<file path="src/rtl/fetch_pkg.sv">
// rtl/fetch_pkg.sv - shared types and widths for the fetch controller
// Contents: fetch_state_e (IDLE, FETCH, DRAIN, DONE), ADDR_W, DATA_W.
package fetch_pkg;

  localparam int ADDR_W = 32;
  localparam int DATA_W = 8;

  typedef enum logic [1:0] {
    IDLE  = 2'd0,
    FETCH = 2'd1,
    DRAIN = 2'd2,
    DONE  = 2'd3
  } fetch_state_e;

endpackage

</file>
<file path="src/rtl/fetch_fifo.sv">
// rtl/fetch_fifo.sv - synchronous byte FIFO buffering memory read returns
// Ports:
//   clk, reset            clock, synchronous active-high reset (empties FIFO)
//   push, push_data       write one byte (caller guarantees not full)
//   pop                   drop the head byte (ignored when empty)
//   head_data             head byte, 0 when empty
//   count                 number of stored bytes, 0..DEPTH
module fetch_fifo
  import fetch_pkg::*;
#(
  parameter int DEPTH = 4,
  localparam int AW = $clog2(DEPTH)
) (
  input  logic              clk,
  input  logic              reset,
  input  logic              push,
  input  logic [DATA_W-1:0] push_data,
  input  logic              pop,
  output logic [DATA_W-1:0] head_data,
  output logic [AW:0]       count
);

  logic [DATA_W-1:0] mem_q [DEPTH];
  logic [AW-1:0]     wr_ptr_q, wr_ptr_d;
  logic [AW-1:0]     rd_ptr_q, rd_ptr_d;
  logic [AW:0]       count_q, count_d;
  logic              do_pop;

  always_comb begin
    do_pop   = pop && (count_q != '0);
    wr_ptr_d = wr_ptr_q + AW'(push);
    rd_ptr_d = rd_ptr_q + AW'(do_pop);
    count_d  = count_q + (AW+1)'(push) - (AW+1)'(do_pop);
  end

  always_ff @(posedge clk) begin
    if (reset) begin
      wr_ptr_q <= '0;
      rd_ptr_q <= '0;
      count_q  <= '0;
    end else begin
      wr_ptr_q <= wr_ptr_d;
      rd_ptr_q <= rd_ptr_d;
      count_q  <= count_d;
    end
  end

  // Storage is not reset; emptiness is tracked by count_q alone.
  always_ff @(posedge clk) begin
    if (push) mem_q[wr_ptr_q] <= push_data;
  end

  // No bypass: a pushed byte is visible the cycle after the push.
  assign head_data = (count_q != '0) ? mem_q[rd_ptr_q] : '0;
  assign count     = count_q;

endmodule

</file>
<file path="src/rtl/fetch_controller.sv">
// rtl/fetch_controller.sv - streams image_size bytes from memory at base_addr to a valid/ready sink
// Ports:
//   clk, reset                  clock, synchronous active-high reset
//   start, done                 level start (sampled in IDLE), done held until start drops
//   base_addr, image_size       latched when start is accepted
//   mem_addr, mem_rw, mem_en    read port, one byte per strobe, mem_rw always 0
//   mem_data_in                 read data, valid RD_LATENCY cycles after the strobe
//   pixel_data/valid/ready      output stream from the FIFO head
//   stall_cycles                only with FETCH_STALL_CNT_EN: backpressured cycles in FETCH/DRAIN
module fetch_controller
  import fetch_pkg::*;
#(
  parameter int RD_LATENCY = 1,
  parameter int FIFO_DEPTH = 4
) (
  input  logic              clk,
  input  logic              reset,
  input  logic              start,
  output logic              done,
  input  logic [ADDR_W-1:0] base_addr,
  input  logic [ADDR_W-1:0] image_size,
  output logic [ADDR_W-1:0] mem_addr,
  output logic              mem_rw,
  output logic              mem_en,
  input  logic [DATA_W-1:0] mem_data_in,
  output logic [DATA_W-1:0] pixel_data,
  output logic              pixel_valid,
  input  logic              pixel_ready
`ifdef FETCH_STALL_CNT_EN
  ,
  output logic [31:0]       stall_cycles
`endif
);

  localparam int CW = $clog2(FIFO_DEPTH) + 1;

  fetch_state_e          state_q, state_d;
  logic                  done_q, done_d;
  logic [ADDR_W-1:0]     base_q, base_d;
  logic [ADDR_W-1:0]     size_q, size_d;
  logic [ADDR_W-1:0]     issued_q, issued_d;
  logic [ADDR_W-1:0]     delivered_q, delivered_d;
  logic [ADDR_W-1:0]     addr_q, addr_d;
  logic                  mem_en_q, mem_en_d;
  logic [RD_LATENCY-1:0] pipe_q, pipe_d;
  logic [CW-1:0]         fifo_count;
  logic [7:0]            in_flight, outstanding;
  logic                  push, pop, issue;
`ifdef FETCH_STALL_CNT_EN
  logic [31:0]           stall_q, stall_d;
`endif

  always_comb begin
    state_d     = state_q;
    base_d      = base_q;
    size_d      = size_q;
    issued_d    = issued_q;
    addr_d      = addr_q;
    mem_en_d    = 1'b0;
    pop         = pixel_valid && pixel_ready;
    push        = pipe_q[RD_LATENCY-1];
    pipe_d      = (pipe_q << 1) | RD_LATENCY'(mem_en_q);
    delivered_d = delivered_q + 32'(pop);

    // Credit covers the strobe on the port now, the return pipe and the FIFO,
    // so every returned byte is guaranteed a free FIFO slot.
    in_flight = 8'(mem_en_q);
    for (int i = 0; i < RD_LATENCY; i++) in_flight = in_flight + 8'(pipe_q[i]);
    outstanding = 8'(fifo_count) + in_flight;
    issue = (state_q == FETCH) && (issued_q < size_q) && (outstanding < 8'(FIFO_DEPTH));

    case (state_q)
      IDLE: begin
        if (start) begin
          base_d      = base_addr;
          size_d      = image_size;
          issued_d    = '0;
          delivered_d = '0;
          state_d     = (image_size == '0) ? DONE : FETCH;
        end
      end
      FETCH: begin
        if (issue) begin
          mem_en_d = 1'b1;
          addr_d   = base_q + issued_q;
          issued_d = issued_q + 32'd1;
          if (issued_d == size_q) state_d = DRAIN;
        end
      end
      DRAIN: begin
        if (delivered_d == size_q) state_d = DONE;
      end
      DONE: begin
        if (!start) state_d = IDLE;
      end
      default: state_d = IDLE;
    endcase

    done_d = (state_d == DONE);

`ifdef FETCH_STALL_CNT_EN
    stall_d = stall_q;
    if (state_q == IDLE && start)
      stall_d = '0;
    else if ((state_q == FETCH || state_q == DRAIN) && pixel_valid && !pixel_ready && stall_q != '1)
      stall_d = stall_q + 32'd1;
`endif
  end

  always_ff @(posedge clk) begin
    if (reset) begin
      state_q     <= IDLE;
      done_q      <= 1'b0;
      base_q      <= '0;
      size_q      <= '0;
      issued_q    <= '0;
      delivered_q <= '0;
      addr_q      <= '0;
      mem_en_q    <= 1'b0;
      pipe_q      <= '0;
`ifdef FETCH_STALL_CNT_EN
      stall_q     <= '0;
`endif
    end else begin
      state_q     <= state_d;
      done_q      <= done_d;
      base_q      <= base_d;
      size_q      <= size_d;
      issued_q    <= issued_d;
      delivered_q <= delivered_d;
      addr_q      <= addr_d;
      mem_en_q    <= mem_en_d;
      pipe_q      <= pipe_d;
`ifdef FETCH_STALL_CNT_EN
      stall_q     <= stall_d;
`endif
    end
  end

  fetch_fifo #(.DEPTH(FIFO_DEPTH)) u_fifo (
    .clk       (clk),
    .reset     (reset),
    .push      (push),
    .push_data (mem_data_in),
    .pop       (pop),
    .head_data (pixel_data),
    .count     (fifo_count)
  );

  assign done        = done_q;
  assign mem_addr    = addr_q;
  assign mem_en      = mem_en_q;
  assign mem_rw      = 1'b0;
  assign pixel_valid = (fifo_count != '0);
`ifdef FETCH_STALL_CNT_EN
  assign stall_cycles = stall_q;
`endif

endmodule

</file>
<file path="config.mk">
export PLATFORM = asap7
export DESIGN_NAME = fetch_controller
export DESIGN_NICKNAME = d
export VERILOG_FILES = /design/src/rtl/fetch_pkg.sv /design/src/rtl/fetch_fifo.sv /design/src/rtl/fetch_controller.sv
export SDC_FILE = /design/constraint.sdc
export NUM_CORES = 1
export LEC_CHECK = 0
export ABC_AREA = 1
export BUFFER_PORTS_ARGS = -buffer_cell BUFx2_ASAP7_75t_R
export CAP_MARGIN = 20
export CORE_MARGIN = 2
export CORE_UTILIZATION = 25
export CORNER = BC
export DETAILED_ROUTE_END_ITERATION = 6
export PLACE_DENSITY = 0.4
export SYNTH_ARGS = -nofsm -noshare
export SYNTH_HDL_FRONTEND = slang
export SYNTH_HIERARCHICAL = 1
export SYNTH_MINIMUM_KEEP_SIZE = 0
export SYNTH_SLANG_ARGS = --single-unit
</file>
<file path="constraint.sdc">
# times in ps, capacitances in fF
create_clock -name clk -period 270 [get_ports clk]
set_input_delay 13.5 -clock clk [delete_from_list [all_inputs] [get_ports clk]]
set_output_delay 13.5 -clock clk [all_outputs]
set_load 1 [all_outputs]
</file>
# Word level (Yosys, flattened, before mapping)
# Memories as Yosys holds them, arrays and structs flattened. A register that Yosys moved wholly into a read port is not among the register bits.
# Cells that the tools add are included.
dict set report op_classes {
  n_reduce_logical 12
  bitwise_logic 1
  addsub 9
  n_mux 17
  n_lt_le_gt_ge 2
  n_eq_ne 8
}
# op n
set ops {}
lappend ops {{$mux W32} 4}
lappend ops {{$eq A32 B32 Y1} 2}
lappend ops {{$pmux W32 S2} 1}
lappend ops {{$add A32 B1 Y32} 1}
lappend ops {{$add A32 B1 Y32 const B} 1}
lappend ops {{$add A32 B32 Y32} 1}
lappend ops {{$logic_not A32 Y1} 1}
lappend ops {{$lt A32 B32 Y1} 1}
lappend ops {{$mux W2} 7}
lappend ops {{$mux W8} 1}
lappend ops {{$pmux W2 S4} 1}
lappend ops {{$eq A2 B2 Y1 const B} 3}
lappend ops {{$add A2 B1 Y2} 2}
lappend ops {{$add A3 B2 Y4} 1}
lappend ops {{$logic_and A1 B1 Y1} 4}
lappend ops {{$lt A4 B3 Y1 const B} 1}
lappend ops {{$ne A2 B2 Y1 const B} 2}
lappend ops {{$reduce_and A2 Y1} 2}
lappend ops {{$add A3 B1 Y3} 1}
lappend ops {{$mux W1} 3}
lappend ops {{$reduce_and A3 Y1} 1}
lappend ops {{$reduce_bool A3 Y1} 1}
lappend ops {{$sub A3 B1 Y3} 1}
lappend ops {{$add A1 B1 Y2} 1}
lappend ops {{5 further kinds} 5}
dict set report totals {
  word_cells 62
  inputBits 76
  register_bits 172
  mem_count 1
  out_inout_bits 44
  mem_bits_rw 32
}
# name words width read_ports rd_ports_with_merged_regs wr line_no
set memory_table {}
lappend memory_table {u_fifo.mem_q 4 8 1 1 1 fetch_fifo.sv:23} ;# logic [DATA_W-1:0] mem_q [DEPTH];

# Logic depth before layout (Yosys ltp)
# Gate-level depths: netlist (run 1).
dict set report logic_depth {
  word_depth 7
  ltp_mapped 19
  depth_no_buf 18
}

# Hierarchy
# The synthesis (run 1) kept the hierarchy.
# mod cells_per_inst area_each_um2 instances
set modules_own_cells {}
lappend modules_own_cells {fetch_controller 1521 181.040 1}
lappend modules_own_cells {fetch_fifo 198 26.404 1}

# Least setup slack after synthesis (run 1)
# No wires, ideal clock.
dict set report synth_timing {
  path_type {register -> register}
  startpoint {reg u_fifo.count_q[1] (netlist: u_fifo/count[1])}
  endpoint {reg done_q (netlist: done)}
  synth_period_minus_slack_ps 302.4
  arrival_ps 287.5
  stages_incl_launch_ff 18
  slack_ps -32.4
  cell_sequence {DFFHQNx1 -> INVx1 -> NOR2x2 -> AOI21x1 -> BUFx6f -> NAND2x2 -> NOR2x2 -> NAND3x2 -> NOR3x1 -> NAND2x1 -> AOI21x1 -> NOR2x1 -> NAND2x1 -> NOR2x1 -> NAND2x1 -> OAI21x1 -> OAI21x1 -> AOI21x1}
}
dict set report synth_via {
  elab_chain_len 7
  elab_cells_between_ends 11
  classes_between {add/sub (2); order compare (1); eq/ne (2); mux (3); reduce/logical (3)}
}
# item line_no
set synth_rtl {}
lappend synth_rtl {{from (decl)} fetch_fifo.sv:26} ;# logic [AW:0] count_q, count_d;
lappend synth_rtl {{from (signal assigned)} fetch_fifo.sv:44} ;# count_q <= count_d;
lappend synth_rtl {{$reduce_bool A3 Y1} fetch_controller.sv:154} ;# assign pixel_valid = (fifo_count != '0);
lappend synth_rtl {{$logic_and A1 B1 Y1} fetch_controller.sv:60} ;# pop = pixel_valid && pixel_ready;
lappend synth_rtl {{net pop} fetch_controller.sv:48} ;# logic push, pop, issue;
lappend synth_rtl {{$add A32 B1 Y32} fetch_controller.sv:63} ;# delivered_d = delivered_q + 32'(pop);
lappend synth_rtl {{$eq A32 B32 Y1} fetch_controller.sv:91} ;# if (delivered_d == size_q) state_d = DONE;
lappend synth_rtl {{$mux W2} fetch_controller.sv:91}
lappend synth_rtl {{$pmux W2 S4} fetch_controller.sv:72} ;# case (state_q)
lappend synth_rtl {{$eq A2 B2 Y1} fetch_controller.sv:99} ;# done_d = (state_d == DONE);
lappend synth_rtl {{to (signal assigned)} fetch_controller.sv:126} ;# done_q <= done_d;
lappend synth_rtl {{to (decl)} fetch_controller.sv:38} ;# logic done_q, done_d;
# The timed path passes the listed nets, and every way through them passes these cells.
# A chain may end at the register's enable or synchronous reset.

# Final worst setup path (run 1)
dict set report layout_timing {
  startpoint {reg u_fifo.count_q[2] (netlist: u_fifo/count[2])}
  endpoint {reg state_q[0]}
}
dict set report layout_via {
  elab_chain_len 6
  elab_cells_between_ends 10
  classes_between {add/sub (2); order compare (1); eq/ne (1); mux (3); reduce/logical (3)}
}
# item line_no
set layout_rtl {}
lappend layout_rtl {{$reduce_bool A3 Y1} fetch_controller.sv:154}
lappend layout_rtl {{$logic_and A1 B1 Y1} fetch_controller.sv:60}
lappend layout_rtl {{$add A32 B1 Y32} fetch_controller.sv:63}
lappend layout_rtl {{$eq A32 B32 Y1} fetch_controller.sv:91}
lappend layout_rtl {{$mux W2} fetch_controller.sv:91}
lappend layout_rtl {{$pmux W2 S4 (*)} fetch_controller.sv:72}
lappend layout_rtl {{to (signal assigned)} fetch_controller.sv:125} ;# state_q <= state_d;
lappend layout_rtl {{to (decl)} fetch_controller.sv:37} ;# fetch_state_e state_q, state_d;
# Mark *: on every way between the ends. The rest lies on a longest branch, timed or not.

==> results of run 1 <==
critical path, stage by stage (launching register included):
cell and delay [ps]:
DFFHQNx1_ASAP7_75t_R 43, INVx2_ASAP7_75t_R 10, NOR2x2_ASAP7_75t_R 9, AOI21x1_ASAP7_75t_R 17, NAND2x2_ASAP7_75t_R 18, NOR2x2_ASAP7_75t_R 20, NAND3x2_ASAP7_75t_R 27, NOR2x1_ASAP7_75t_R 16
OR2x2_ASAP7_75t_R 21, AO21x1_ASAP7_75t_R 18, NOR2x1_ASAP7_75t_R 9, NAND2x1_ASAP7_75t_R 10, NOR2x1_ASAP7_75t_R 10, NAND2x1_ASAP7_75t_R 8, OAI21x1_ASAP7_75t_R 12, OAI21x1_ASAP7_75t_R 11
AOI21x1_ASAP7_75t_R 10
cell families after synthesis:
| kind of cell | after synthesis | share of synthesized area, % |
|---|---|---|
| adder cells (fa/ha/maj) | 20 | 1.37 |
| AND/OR/NAND/NOR | 572 | 27.1 |
| other | 1 | 0.0211 |
| flip-flops | 204 | 28.7 |
| XOR/XNOR | 127 | 9.85 |
| AO/OA/AOI/OAI | 484 | 24.6 |
| buffers and inverters | 311 | 8.41 |
stage by stage:
stage | area, sq um | std cells
after floorplan | 208 | 1719
after global placement | 244 | 2315
after detailed placement | 244 | 2315
after CTS | 273 | 2635
after global routing | 276 | 2646
final | 276 | 2646
metal layers:
| metal | wire length (microns) | GRT usage (%) | part of all wire [%] | vias up |
|---|---|---|---|---|
| M7 | 0 | 0 | 0 | - |
| M5 | 165 | 1.11 | 2.8 | 0 |
| M3 | 3000 | 14.3 | 51 | 428 |
| M1 | - | - | - | 6833 |
| M6 | 0 | 0 | 0 | 0 |
| M2 | 2540 | 15.0 | 43 | 9130 |
| M4 | 218 | 0.946 | 3.7 | 107 |
sequential cells by signal, summed over array words and instances (netlist names), 3 cells and up:
signal / flops
issued_q: 32
u_fifo/mem_q: 32
u_fifo/count: 3
base_q: 32
delivered_q: 32
size_q: 32
mem_addr: 32
power by group:
part	internal (W)	switching [W]
combinational	0.000539	0.000429
sequential	0.00125	0.0000616
clock	0.000518	0.000450
total	0.00231	0.000941
cell usage after synthesis, types with 16 or more instances:
| cell type | instances |
|---|---|
| NOR3x1_ASAP7_75t_R | 16 |
| AOI21x1_ASAP7_75t_R | 112 |
| OA21x2_ASAP7_75t_R | 181 |
| BUFx2_ASAP7_75t_R | 57 |
| INVx1_ASAP7_75t_R | 216 |
| OAI21x1_ASAP7_75t_R | 62 |
| NAND2x1_ASAP7_75t_R | 155 |
| BUFx3_ASAP7_75t_R | 18 |
| AND2x2_ASAP7_75t_R | 62 |
| XOR2x2_ASAP7_75t_R | 90 |
| DFFHQNx1_ASAP7_75t_R | 204 |
| MAJx2_ASAP7_75t_R | 17 |
| XNOR2x2_ASAP7_75t_R | 33 |
| NAND3x1_ASAP7_75t_R | 38 |
| NOR2x1_ASAP7_75t_R | 187 |
| AO21x1_ASAP7_75t_R | 109 |
| AND3x1_ASAP7_75t_R | 64 |
timing repair:
| item | CTS | global route |
|---|---|---|
| endpoints found under the hold margin | 106 | 0 |
| resized for setup | 39 | 42 |
| hold buffers | 276 | 0 |
| gates cloned | 4 | 1 |
| pin swaps | 39 | 44 |
| endpoints found under the setup margin | 53 | 68 |
| setup buffers | 16 | 11 |
area by class of cell:
type,instances,area share (%)
Clock buffer,21,1.83
Clock inverter,3,0.0899
Inverter,224,3.70
Multi-Input combinational cell,1203,48.0
Sequential cell,204,21.6
Tap cell,266,2.81
Tie cell,1,0.0159
Timing Repair Buffer,724,21.9
path summary, 6_finish.rpt:
| kind | to | depth (start not counted) | slack [ps] |
|---|---|---|---|
| setup / recovery | state_q[0] | 16 | -18 |
| hold / removal | size_q[29] | 5 | 5 |
| setup reg to reg | state_q[0] | 16 | -18 |
| hold reg to reg | mem_addr[17] | 1 | 36 |
==> reports/summary.log, run 1 <==
INFO  final_layout   final_net_count=2452
INFO  sta            worst-slew-pin-transition=142ps
INFO  placed_design  detailedPlace.worstSlack=-28.5ps
INFO  final_layout   core_utilization_of_the_finished_layout=33.5%
INFO  final_layout   final_common_cell=BUFx2_ASAP7_75t_R
INFO  worst_setup_path critPathMaxFanout=5
INFO  run            drv_cap=0
INFO  route          drt_pass1_iterations=4
INFO  grt            gr-usage-all-layers=6.54%
INFO  synth          synth_async_sr_flop_share=0%
INFO  power_and_ir_drop power.leakage=197nW
INFO  floorplan      ios=120
INFO  worst_setup_path crit_path_start=u_fifo/count[2]
INFO  power_and_ir_drop finalPower=0.00325W
INFO  worst_hold_path hold_start=image_size[29]
INFO  sta            slew_headroom=55.5%
INFO  route          total_vias_in_the_final_route=16500
INFO  synth          synthesis.yosys.warnings=33
INFO  clock_network  cts.reportedPaths.clkPinSlew=13ps
INFO  synth          netlist.top_cell.by_area=DFFHQNx1_ASAP7_75t_R
INFO  final_layout   num-fill-cells=4197
INFO  placed_design  post-dp-hpwl=4580microns
INFO  sta            timing.final.setup_violations=52
INFO  floorplan      die_height=32.8microns
INFO  clock_network  cts_tree=done
INFO  floorplan      floorplan.core_area=822squm
INFO  synth          synthCells=1719
INFO  clock_network  cts_inserted_buffers=15
INFO  worst_setup_path worst_ep_required_time=321ps
INFO  sta            timing.clock.skew=7.41ps
INFO  final_layout   insertedDiodeCount=0
INFO  clock_network  clock_tree_sinks=204
INFO  worst_setup_path critPathCaptureType=register
INFO  placed_design  buffer_ports.inserted=118
INFO  clock_network  clk_root_buffer_cell=BUFx8_ASAP7_75t_R
INFO  synth          syn_area_per_cell=0.121squm
INFO  worst_hold_path min-delay-path-class=primary input to register
INFO  synth          post_synth_num_cell_types=40
INFO  final_layout   register_area=59.5squm
INFO  floorplan      fp-row-count=106
INFO  final_layout   post_route_cells_drive_above_1_share=51.0%
INFO  sta            totalNegativeSetupSlack=-390ps
INFO  route          postRouteAntennaNets=0
INFO  worst_setup_path cp_data_arrival_time=338ps
INFO  final_layout   multi_input_area=132squm
INFO  sta            whs=4.85ps
INFO  synth          synth-seq-cells=204
INFO  worst_setup_path worst_r2r_startpoint=u_fifo/count[2]
INFO  sta            period_share=106%
INFO  route          post_drt_via_cell_ratio=6.24
INFO  sta            post-route-worst-setup-slack=-17.5ps
INFO  floorplan      dieArea=0.00108sqmm
INFO  worst_setup_path timing.critical_path.from_type=register
INFO  grt            grt_pass1_vias=16100
INFO  clock_network  h-tree-depth=1
INFO  final_layout   final_cell_mix=BUFx2_ASAP7_75t_R, BUFx3_ASAP7_75t_R, INVx1_ASAP7_75t_R, DFFHQNx1_ASAP7_75t_R, NOR2x1_ASAP7_75t_R
INFO  run_status     run_status=finished with violations
INFO  grt            grt_max_degree=69
INFO  grt            grt_first_pass_wirelength=8890microns
INFO  power_and_ir_drop ir_worst_vdd=5.24mV
INFO  route          drt_wl_total=5930microns
INFO  synth          area_of_the_mapped_netlist=207squm
INFO  synth          yosys-top-cells-area=DFFHQNx1_ASAP7_75t_R, OA21x2_ASAP7_75t_R, NOR2x1_ASAP7_75t_R
INFO  synth          synth_top_area_share=28.7%
INFO  synth          ys_dominant_reg_cell=DFFHQNx1_ASAP7_75t_R
INFO  floorplan      start_util=25.2%
INFO  clock_network  insertion_delay=67ps
INFO  clock_network  cts_buffer_depth=3
INFO  route          post_drt_wl_per_cell=2.24microns
INFO  synth          ys_seq_area_share=28.7%
INFO  sta            timing.final.hold_violations=0
INFO  placed_design  gp_routability_congestion=0.552
INFO  sta            fmax=3.48GHz
INFO  run_status     failed_checks=negative setup slack
INFO  route          drt-initial-drc-count=176
INFO  route          remaining_drc_errors=0
INFO  sta            drv_slew=0
INFO  power_and_ir_drop power-per-cell-area=11800mW/mm^2
INFO  synth          syn_nets=1798
INFO  final_layout   syn_to_final_growth=33.0%
INFO  worst_setup_path crit_type=register to register
INFO  sta            layout_min_cycle_time=288ps
INFO  sta            rsz0062_at_grt=true
INFO  grt            globalRouteOverflowTotal=0
INFO  floorplan      floorplan.die.width=32.8microns
Note: power is estimated with default switching activity, not from simulation.
==> inputs of run 2 (changes only) <==
Settings changed: ABC_AREA 1 to unset, PLACE_DENSITY 0.4 to unset.
Clock period 270 ps to 245 ps, I/O delays scaled along.
==> reports/summary.log, run 2 <==
INFO  run_status     run_status=finished with violations
INFO  power_and_ir_drop power.leakage=204nW
INFO  synth          ys_dominant_reg_cell=DFFHQNx1_ASAP7_75t_R
INFO  placed_design  gp_routability_congestion=0.609
INFO  floorplan      floorplan.die.width=32.2microns
INFO  synth          synth_async_sr_flop_share=0%
INFO  power_and_ir_drop combPwrFrac=24.8%
INFO  sta            timing.final.hold_violations=0
INFO  power_and_ir_drop p_seq_share=42.2%
INFO  route          drt_wl_total=5600microns
INFO  worst_hold_path min-delay-path-class=primary input to register
INFO  floorplan      dieArea=0.00104sqmm
INFO  worst_setup_path timing.critical_path.from_type=register
INFO  route          drt-initial-drc-count=292
INFO  synth          syn_nets=1657
INFO  final_layout   multi_input_area=125squm
INFO  grt            grt_pass1_vias=15900
INFO  clock_network  clock_tree_sinks=204
INFO  final_layout   syn_to_final_growth=33.1%
INFO  sta            post-route-worst-setup-slack=-74.5ps
INFO  sta            slew_headroom=67.3%
INFO  synth          synth-seq-cells=204
INFO  floorplan      ios=120
INFO  route          total_vias_in_the_final_route=16900
INFO  final_layout   final_common_cell=BUFx3_ASAP7_75t_R
INFO  placed_design  buffer_ports.inserted=118
INFO  floorplan      start_util=25.2%
INFO  final_layout   final_cell_mix=BUFx3_ASAP7_75t_R, BUFx2_ASAP7_75t_R, DFFHQNx1_ASAP7_75t_R, INVx1_ASAP7_75t_R, OA211x2_ASAP7_75t_R
INFO  sta            drv_slew=0
INFO  power_and_ir_drop power_switching_share=27.2%
INFO  final_layout   core_utilization_of_the_finished_layout=33.5%
INFO  grt            gr-usage-all-layers=6.30%
INFO  synth          syn_area_per_cell=0.126squm
INFO  synth          ys_seq_area_share=29.8%
INFO  synth          synth_top_area_share=29.8%
INFO  power_and_ir_drop switching_power=0.000923W
INFO  sta            rsz0062_at_grt=true
INFO  worst_setup_path worst_ep_required_time=302ps
INFO  sta            worst-slew-pin-transition=105ps
INFO  sta            whs=3.30ps
INFO  sta            timing.final.setup_violations=68
INFO  grt            grt_max_degree=45
INFO  worst_setup_path cp_data_arrival_time=376ps
INFO  sta            period_share=130%
INFO  power_and_ir_drop power.internal=0.00247W
INFO  grt            grt_first_pass_wirelength=8500microns
INFO  synth          synth_commonest_cells=DFFHQNx1_ASAP7_75t_R, INVx1_ASAP7_75t_R, OA211x2_ASAP7_75t_R
INFO  clock_network  insertion_delay=65ps
INFO  synth          synthCells=1578
INFO  route          post_drt_wl_per_cell=2.28microns
INFO  worst_setup_path crit_type=register to register
INFO  floorplan      fp-row-count=104
INFO  floorplan      die_height=32.2microns
INFO  power_and_ir_drop ir_worst_vdd=5.17mV
INFO  sta            totalNegativeSetupSlack=-3477ps
INFO  placed_design  post-dp-hpwl=4370microns
INFO  synth          synthesis.yosys.warnings=33
INFO  clock_network  h-tree-depth=1
INFO  clock_network  cts.reportedPaths.clkPinSlew=13ps
INFO  final_layout   num-fill-cells=3732
INFO  final_layout   final_net_count=2268
INFO  sta            layout_min_cycle_time=320ps
INFO  synth          post_synth_num_cell_types=42
INFO  final_layout   register_area=59.5squm
INFO  final_layout   post_route_cells_drive_above_1_share=59.9%
INFO  route          drt_pass1_iterations=4
INFO  power_and_ir_drop power.share.clock=33.0%
INFO  clock_network  cts_tree=done
INFO  synth          area_of_the_mapped_netlist=199squm
INFO  final_layout   insertedDiodeCount=0
INFO  grt            globalRouteOverflowTotal=0
INFO  route          postRouteAntennaNets=0
INFO  floorplan      floorplan.core_area=792squm
INFO  synth          netlist.top_cell.by_area=DFFHQNx1_ASAP7_75t_R
INFO  clock_network  clk_root_buffer_cell=BUFx8_ASAP7_75t_R
INFO  run_status     failed_checks=negative setup slack
INFO  route          remaining_drc_errors=0
INFO  worst_setup_path critPathMaxFanout=4
INFO  worst_setup_path critPathCaptureType=register
INFO  sta            timing.clock.skew=5.94ps
INFO  sta            fmax=3.13GHz
INFO  power_and_ir_drop power-per-cell-area=12800mW/mm^2
INFO  clock_network  cts_buffer_depth=3
INFO  clock_network  cts_inserted_buffers=15
INFO  synth          post-synth-top-count-cell=DFFHQNx1_ASAP7_75t_R
INFO  route          post_drt_via_cell_ratio=6.86
INFO  synth          yosys-top-cells-area=DFFHQNx1_ASAP7_75t_R, XNOR2x2_ASAP7_75t_R, OA211x2_ASAP7_75t_R
INFO  run            drv_cap=0
[run 2: kinds of logic (layout without fill, tap and decap cells)]
| family | Yosys count | in the layout | synth area share, % |
|---|---|---|---|
| compound gates | 356 | 356 | 20.6 |
| xor+xnor | 150 | 150 | 12.1 |
| fa+ha+maj | 36 | 36 | 2.48 |
| buf+inv | 271 | 890 | 8.27 |
| flops | 204 | 204 | 29.8 |
| other cells | 1 | 1 | 0.0219 |
| simple gates | 560 | 560 | 26.7 |
[run 2: layout make-up]
class                   count  area share, %
clock buffers              20           1.94
multi-input cells        1102           47.1
well taps                 261           2.87
tie cells                   1         0.0165
clock inverters             5          0.363
repair buffers            714           22.8
flip-flops and latches    204           22.4
inverters                 151           2.53
[run 2: critical path, cell delays in order (launching register included)]
cell and delay [ps]:
DFFHQNx1_ASAP7_75t_R 45, NOR2x2_ASAP7_75t_R 12, FAx1_ASAP7_75t_R 17, INVx1_ASAP7_75t_R 13, FAx1_ASAP7_75t_R 18, MAJx2_ASAP7_75t_R 25
OA211x2_ASAP7_75t_R 24, OR3x1_ASAP7_75t_R 22, OA21x2_ASAP7_75t_R 20, OA21x2_ASAP7_75t_R 19, OA211x2_ASAP7_75t_R 27, OA211x2_ASAP7_75t_R 28
OA211x2_ASAP7_75t_R 23, AO211x2_ASAP7_75t_R 17
[run 2: per-layer routing]
metal | vias up | global-route usage (%) | wire length [microns]
M3 | 823 | 13.6 | 2830
M2 | 9198 | 14.2 | 2180
M5 | 0 | 1.08 | 146
M1 | 6722 | - | -
M6 | 0 | 0 | 0
M4 | 112 | 1.42 | 438
M7 | - | 0 | 0
[run 2: what timing repair did]
action / in CTS / in global routing
hold buffers: 213 / 3
setup endpoints to repair: 69 / 78
gates cloned: 5 / 1
gates resized for setup: 55 / 13
setup buffers: 20 / 3
hold endpoints to repair: 111 / 3
pin swaps: 63 / 30
[run 2: path summary, 6_finish.rpt]
path	to	startpoint	cells past startpoint	slack, ps
setup / recovery	mem_addr[29]	issued_q[0]	13	-75
setup reg to reg	mem_addr[29]	issued_q[0]	13	-75
hold / removal	base_q[6]	base_addr[6]	5	3
hold reg to reg	u_fifo/mem_q[1][3]	u_fifo/mem_q[1][3]	2	45
[run 2: through the flow]
stage               power [W]  instances  area (sq um)  worst slack (ps)
floorplan             0.00198       1578           202             -92.5
finish                0.00339       2458           265             -74.5
detailed placement    0.00217       2190           239             -89.1
global route          0.00348       2458           265             -86.1
CTS                   0.00340       2453           265             -74.8
global placement      0.00217       2190           239             -86.7
[run 2: power groups by stage]
stage / Combinational, W / Clock, W / Sequential, W
3_5_place_dp: 0.000704 / 0 / 0.00147
4_1_cts: 0.000838 / 0.00113 / 0.00143
3_3_place_gp: 0.000701 / 0 / 0.00147
6_report: 0.000841 / 0.00112 / 0.00143
2_1_floorplan: 0.000508 / 0 / 0.00147
5_1_grt: 0.000876 / 0.00117 / 0.00144
==> inputs of run 3 (changes only) <==
Settings changed: REMOVE_ABC_BUFFERS set to 1.
==> reports/summary.log, run 3 (same netlist as run 2, synthesis figures left out) <==
INFO  run_status     run_status=finished with violations
INFO  run_status     failed_checks=negative setup slack
INFO  placed_design  post-dp-hpwl=4280microns
INFO  worst_setup_path crit_type=register to register
INFO  worst_setup_path critPathBufInv=1
INFO  sta            drv_slew=0
INFO  sta            whs=5.86ps
INFO  sta            period_share=130%
INFO  worst_hold_path min_delay_worst_endpoint=base_q[20]
INFO  grt            globalRouteOverflowTotal=0
INFO  clock_network  cts.reportedPaths.clkPinSlew=13ps
INFO  grt            globalRoute.busiestLayer=M2
INFO  final_layout   multi_input_area=124squm
INFO  worst_setup_path worst_ep_required_time=303ps
INFO  sta            fmax=3.14GHz
INFO  worst_setup_path worst-r2r-cell-count=13
INFO  worst_setup_path critical_path.slowest_cell=DFFHQNx1_ASAP7_75t_R
INFO  placed_design  buffer_ports.inserted=118
INFO  worst_setup_path cp_data_arrival_time=376ps
INFO  clock_network  cts_inserted_buffers=13
INFO  power_and_ir_drop power-per-cell-area=12200mW/mm^2
INFO  floorplan      dieArea=0.00104sqmm
INFO  floorplan      ios=120
INFO  final_layout   final_cell_mix=BUFx3_ASAP7_75t_R, BUFx2_ASAP7_75t_R, DFFHQNx1_ASAP7_75t_R, INVx1_ASAP7_75t_R, OA211x2_ASAP7_75t_R
INFO  clock_network  cts_tree=done
INFO  grt            grt_pass1_vias=15600
INFO  clock_network  insertion_delay=64ps
INFO  floorplan      floorplan.core_area=792squm
INFO  worst_setup_path critical_path.most_common_cell=OA211x2_ASAP7_75t_R
INFO  final_layout   syn_to_final_growth=32.7%
INFO  worst_setup_path cpLargestDelayFamily=compound AO/OA/AOI/OAI gates
INFO  final_layout   num-fill-cells=3668
INFO  placed_design  gp_routability_congestion=0.576
INFO  route          total_vias_in_the_final_route=16900
INFO  floorplan      start_util=25.2%
INFO  grt            gr-usage-all-layers=6.25%
INFO  route          drt_pass1_iterations=4
INFO  worst_setup_path timing.critical_path.from_type=register
INFO  sta            slew_headroom=66.9%
INFO  grt            groute.layer.m3.usage=13.1%
INFO  run            drv_cap=0
INFO  route          drt_wl_total=5580microns
INFO  worst_setup_path critical_path.reg2reg.endpoint=mem_addr[29]
INFO  route          postRouteAntennaNets=0
INFO  sta            post-route-worst-setup-slack=-73.2ps
INFO  floorplan      floorplan.die.width=32.2microns
INFO  sta            timing.final.setup_violations=68
INFO  worst_setup_path critPathCaptureType=register
INFO  final_layout   final_common_cell=BUFx3_ASAP7_75t_R
INFO  power_and_ir_drop ir_worst_vdd=6.27mV
INFO  grt            grt_max_degree=45
INFO  sta            worst-slew-pin-transition=106ps
INFO  sta            layout_min_cycle_time=318ps
INFO  grt            grt.m4_usage=1.42%
INFO  final_layout   insertedDiodeCount=0
INFO  worst_hold_path whs_path_depth=5
INFO  floorplan      fp-row-count=104
INFO  clock_network  h-tree-depth=1
INFO  final_layout   post_route_cells_drive_above_1_share=59.5%
INFO  clock_network  clk_root_buffer_cell=BUFx8_ASAP7_75t_R
INFO  final_layout   core_utilization_of_the_finished_layout=33.4%
INFO  worst_setup_path worst_r2r_startpoint=base_q[0]
INFO  power_and_ir_drop finalPower=0.00322W
INFO  worst_setup_path critical_path.max_stage_delay=40ps
INFO  worst_hold_path hold_start=base_addr[20]
INFO  sta            timing.final.hold_violations=0
INFO  route          remaining_drc_errors=0
INFO  worst_setup_path critical_path.cell_chain=NOR2x1 -> FAx1 -> INVx1 -> FAx1 -> MAJx2 -> OA211x2 -> OR3x1 -> OA21x2 -> OA21x2 -> OA211x2 -> OA211x2 -> OA211x2 -> AO211x2
INFO  route          post_drt_wl_per_cell=2.26microns
INFO  clock_network  clock_tree_sinks=204
INFO  sta            timing.clock.skew=6.07ps
INFO  sta            rsz0062_at_grt=true
INFO  worst_setup_path regToRegSetupSlack=-73ps
INFO  floorplan      die_height=32.2microns
INFO  final_layout   final_net_count=2278
INFO  grt            grt_first_pass_wirelength=8370microns
INFO  route          drt-initial-drc-count=265
INFO  worst_hold_path min-delay-path-class=primary input to register
INFO  route          post_drt_via_cell_ratio=6.87
INFO  power_and_ir_drop power.leakage=205nW
INFO  clock_network  cts_buffer_depth=3
INFO  worst_setup_path critPathMaxFanout=4
INFO  final_layout   register_area=59.5squm
INFO  grt            global_route.usage.m2=14.4%
## run 3: cell type report
cell class,count,share of cell area [%]
Clock buffer,18,1.64
Clock inverter,1,0.0441
Inverter,151,2.53
Multi-Input combinational cell,1102,46.9
Sequential cell,204,22.5
Tap cell,261,2.87
Tie cell,1,0.0165
Timing Repair Buffer,726,23.5
## run 3: routing by layer
layer	routed length, microns	part of all wire, %
M7	0	0
M6	0	0
M5	182	3.3
M4	479	8.6
M3	2700	48
M2	2220	40
## run 3: timing repair
action                                  4_1_cts  5_1_grt
pin swaps                                    75       39
endpoints found under the setup margin       68       68
cloned                                       10        0
gates resized for setup                      64       24
setup buffers                                31       17
endpoints found under the hold margin       110        3
hold buffers                                212        2
## run 3: worst register-to-register path: cells and delay by family (launching register included)
| kind | cells | stage delay [ps] |
|---|---|---|
| adders and majority gates | 3 | 65 |
| and+or+nand+nor | 2 | 37 |
| DFF | 1 | 40 |
| AOI/OAI and AO/OA | 7 | 159 |
| buffers and inverters | 1 | 14 |
## run 3: through the flow
step | setup TNS [ps] | std cells | setup WS [ps] | instance area [sq um]
detailed placement | -3662 | 2180 | -82.3 | 237
global route | -3549 | 2464 | -80.7 | 265
floorplan | -21422 | 1458 | -270 | 190
global placement | -3694 | 2180 | -82.1 | 237
finish | -3017 | 2464 | -73.2 | 265
CTS | -3115 | 2451 | -73.4 | 263
## run 3: power breakdown
group | switching [W] | internal, W | leakage, nW
combinational | 0.000341 | 0.000501 | 168
sequential | 0.0000600 | 0.00137 | 33.3
clock | 0.000463 | 0.000489 | 4.31
total | 0.000863 | 0.00236 | 205
## run 3: worst max-delay path by stage
stage	from	to	slack (ps)	depth (start not counted)
after floorplan	state_q[1]	issued_q[0]	-270	5
after global placement	issued_q[1]	mem_addr[27]	-82	13
after detailed placement	issued_q[1]	mem_addr[27]	-82	13
after CTS	base_q[0]	mem_addr[29]	-73	13
after global routing	base_q[0]	mem_addr[29]	-81	13
final	base_q[0]	mem_addr[29]	-73	13
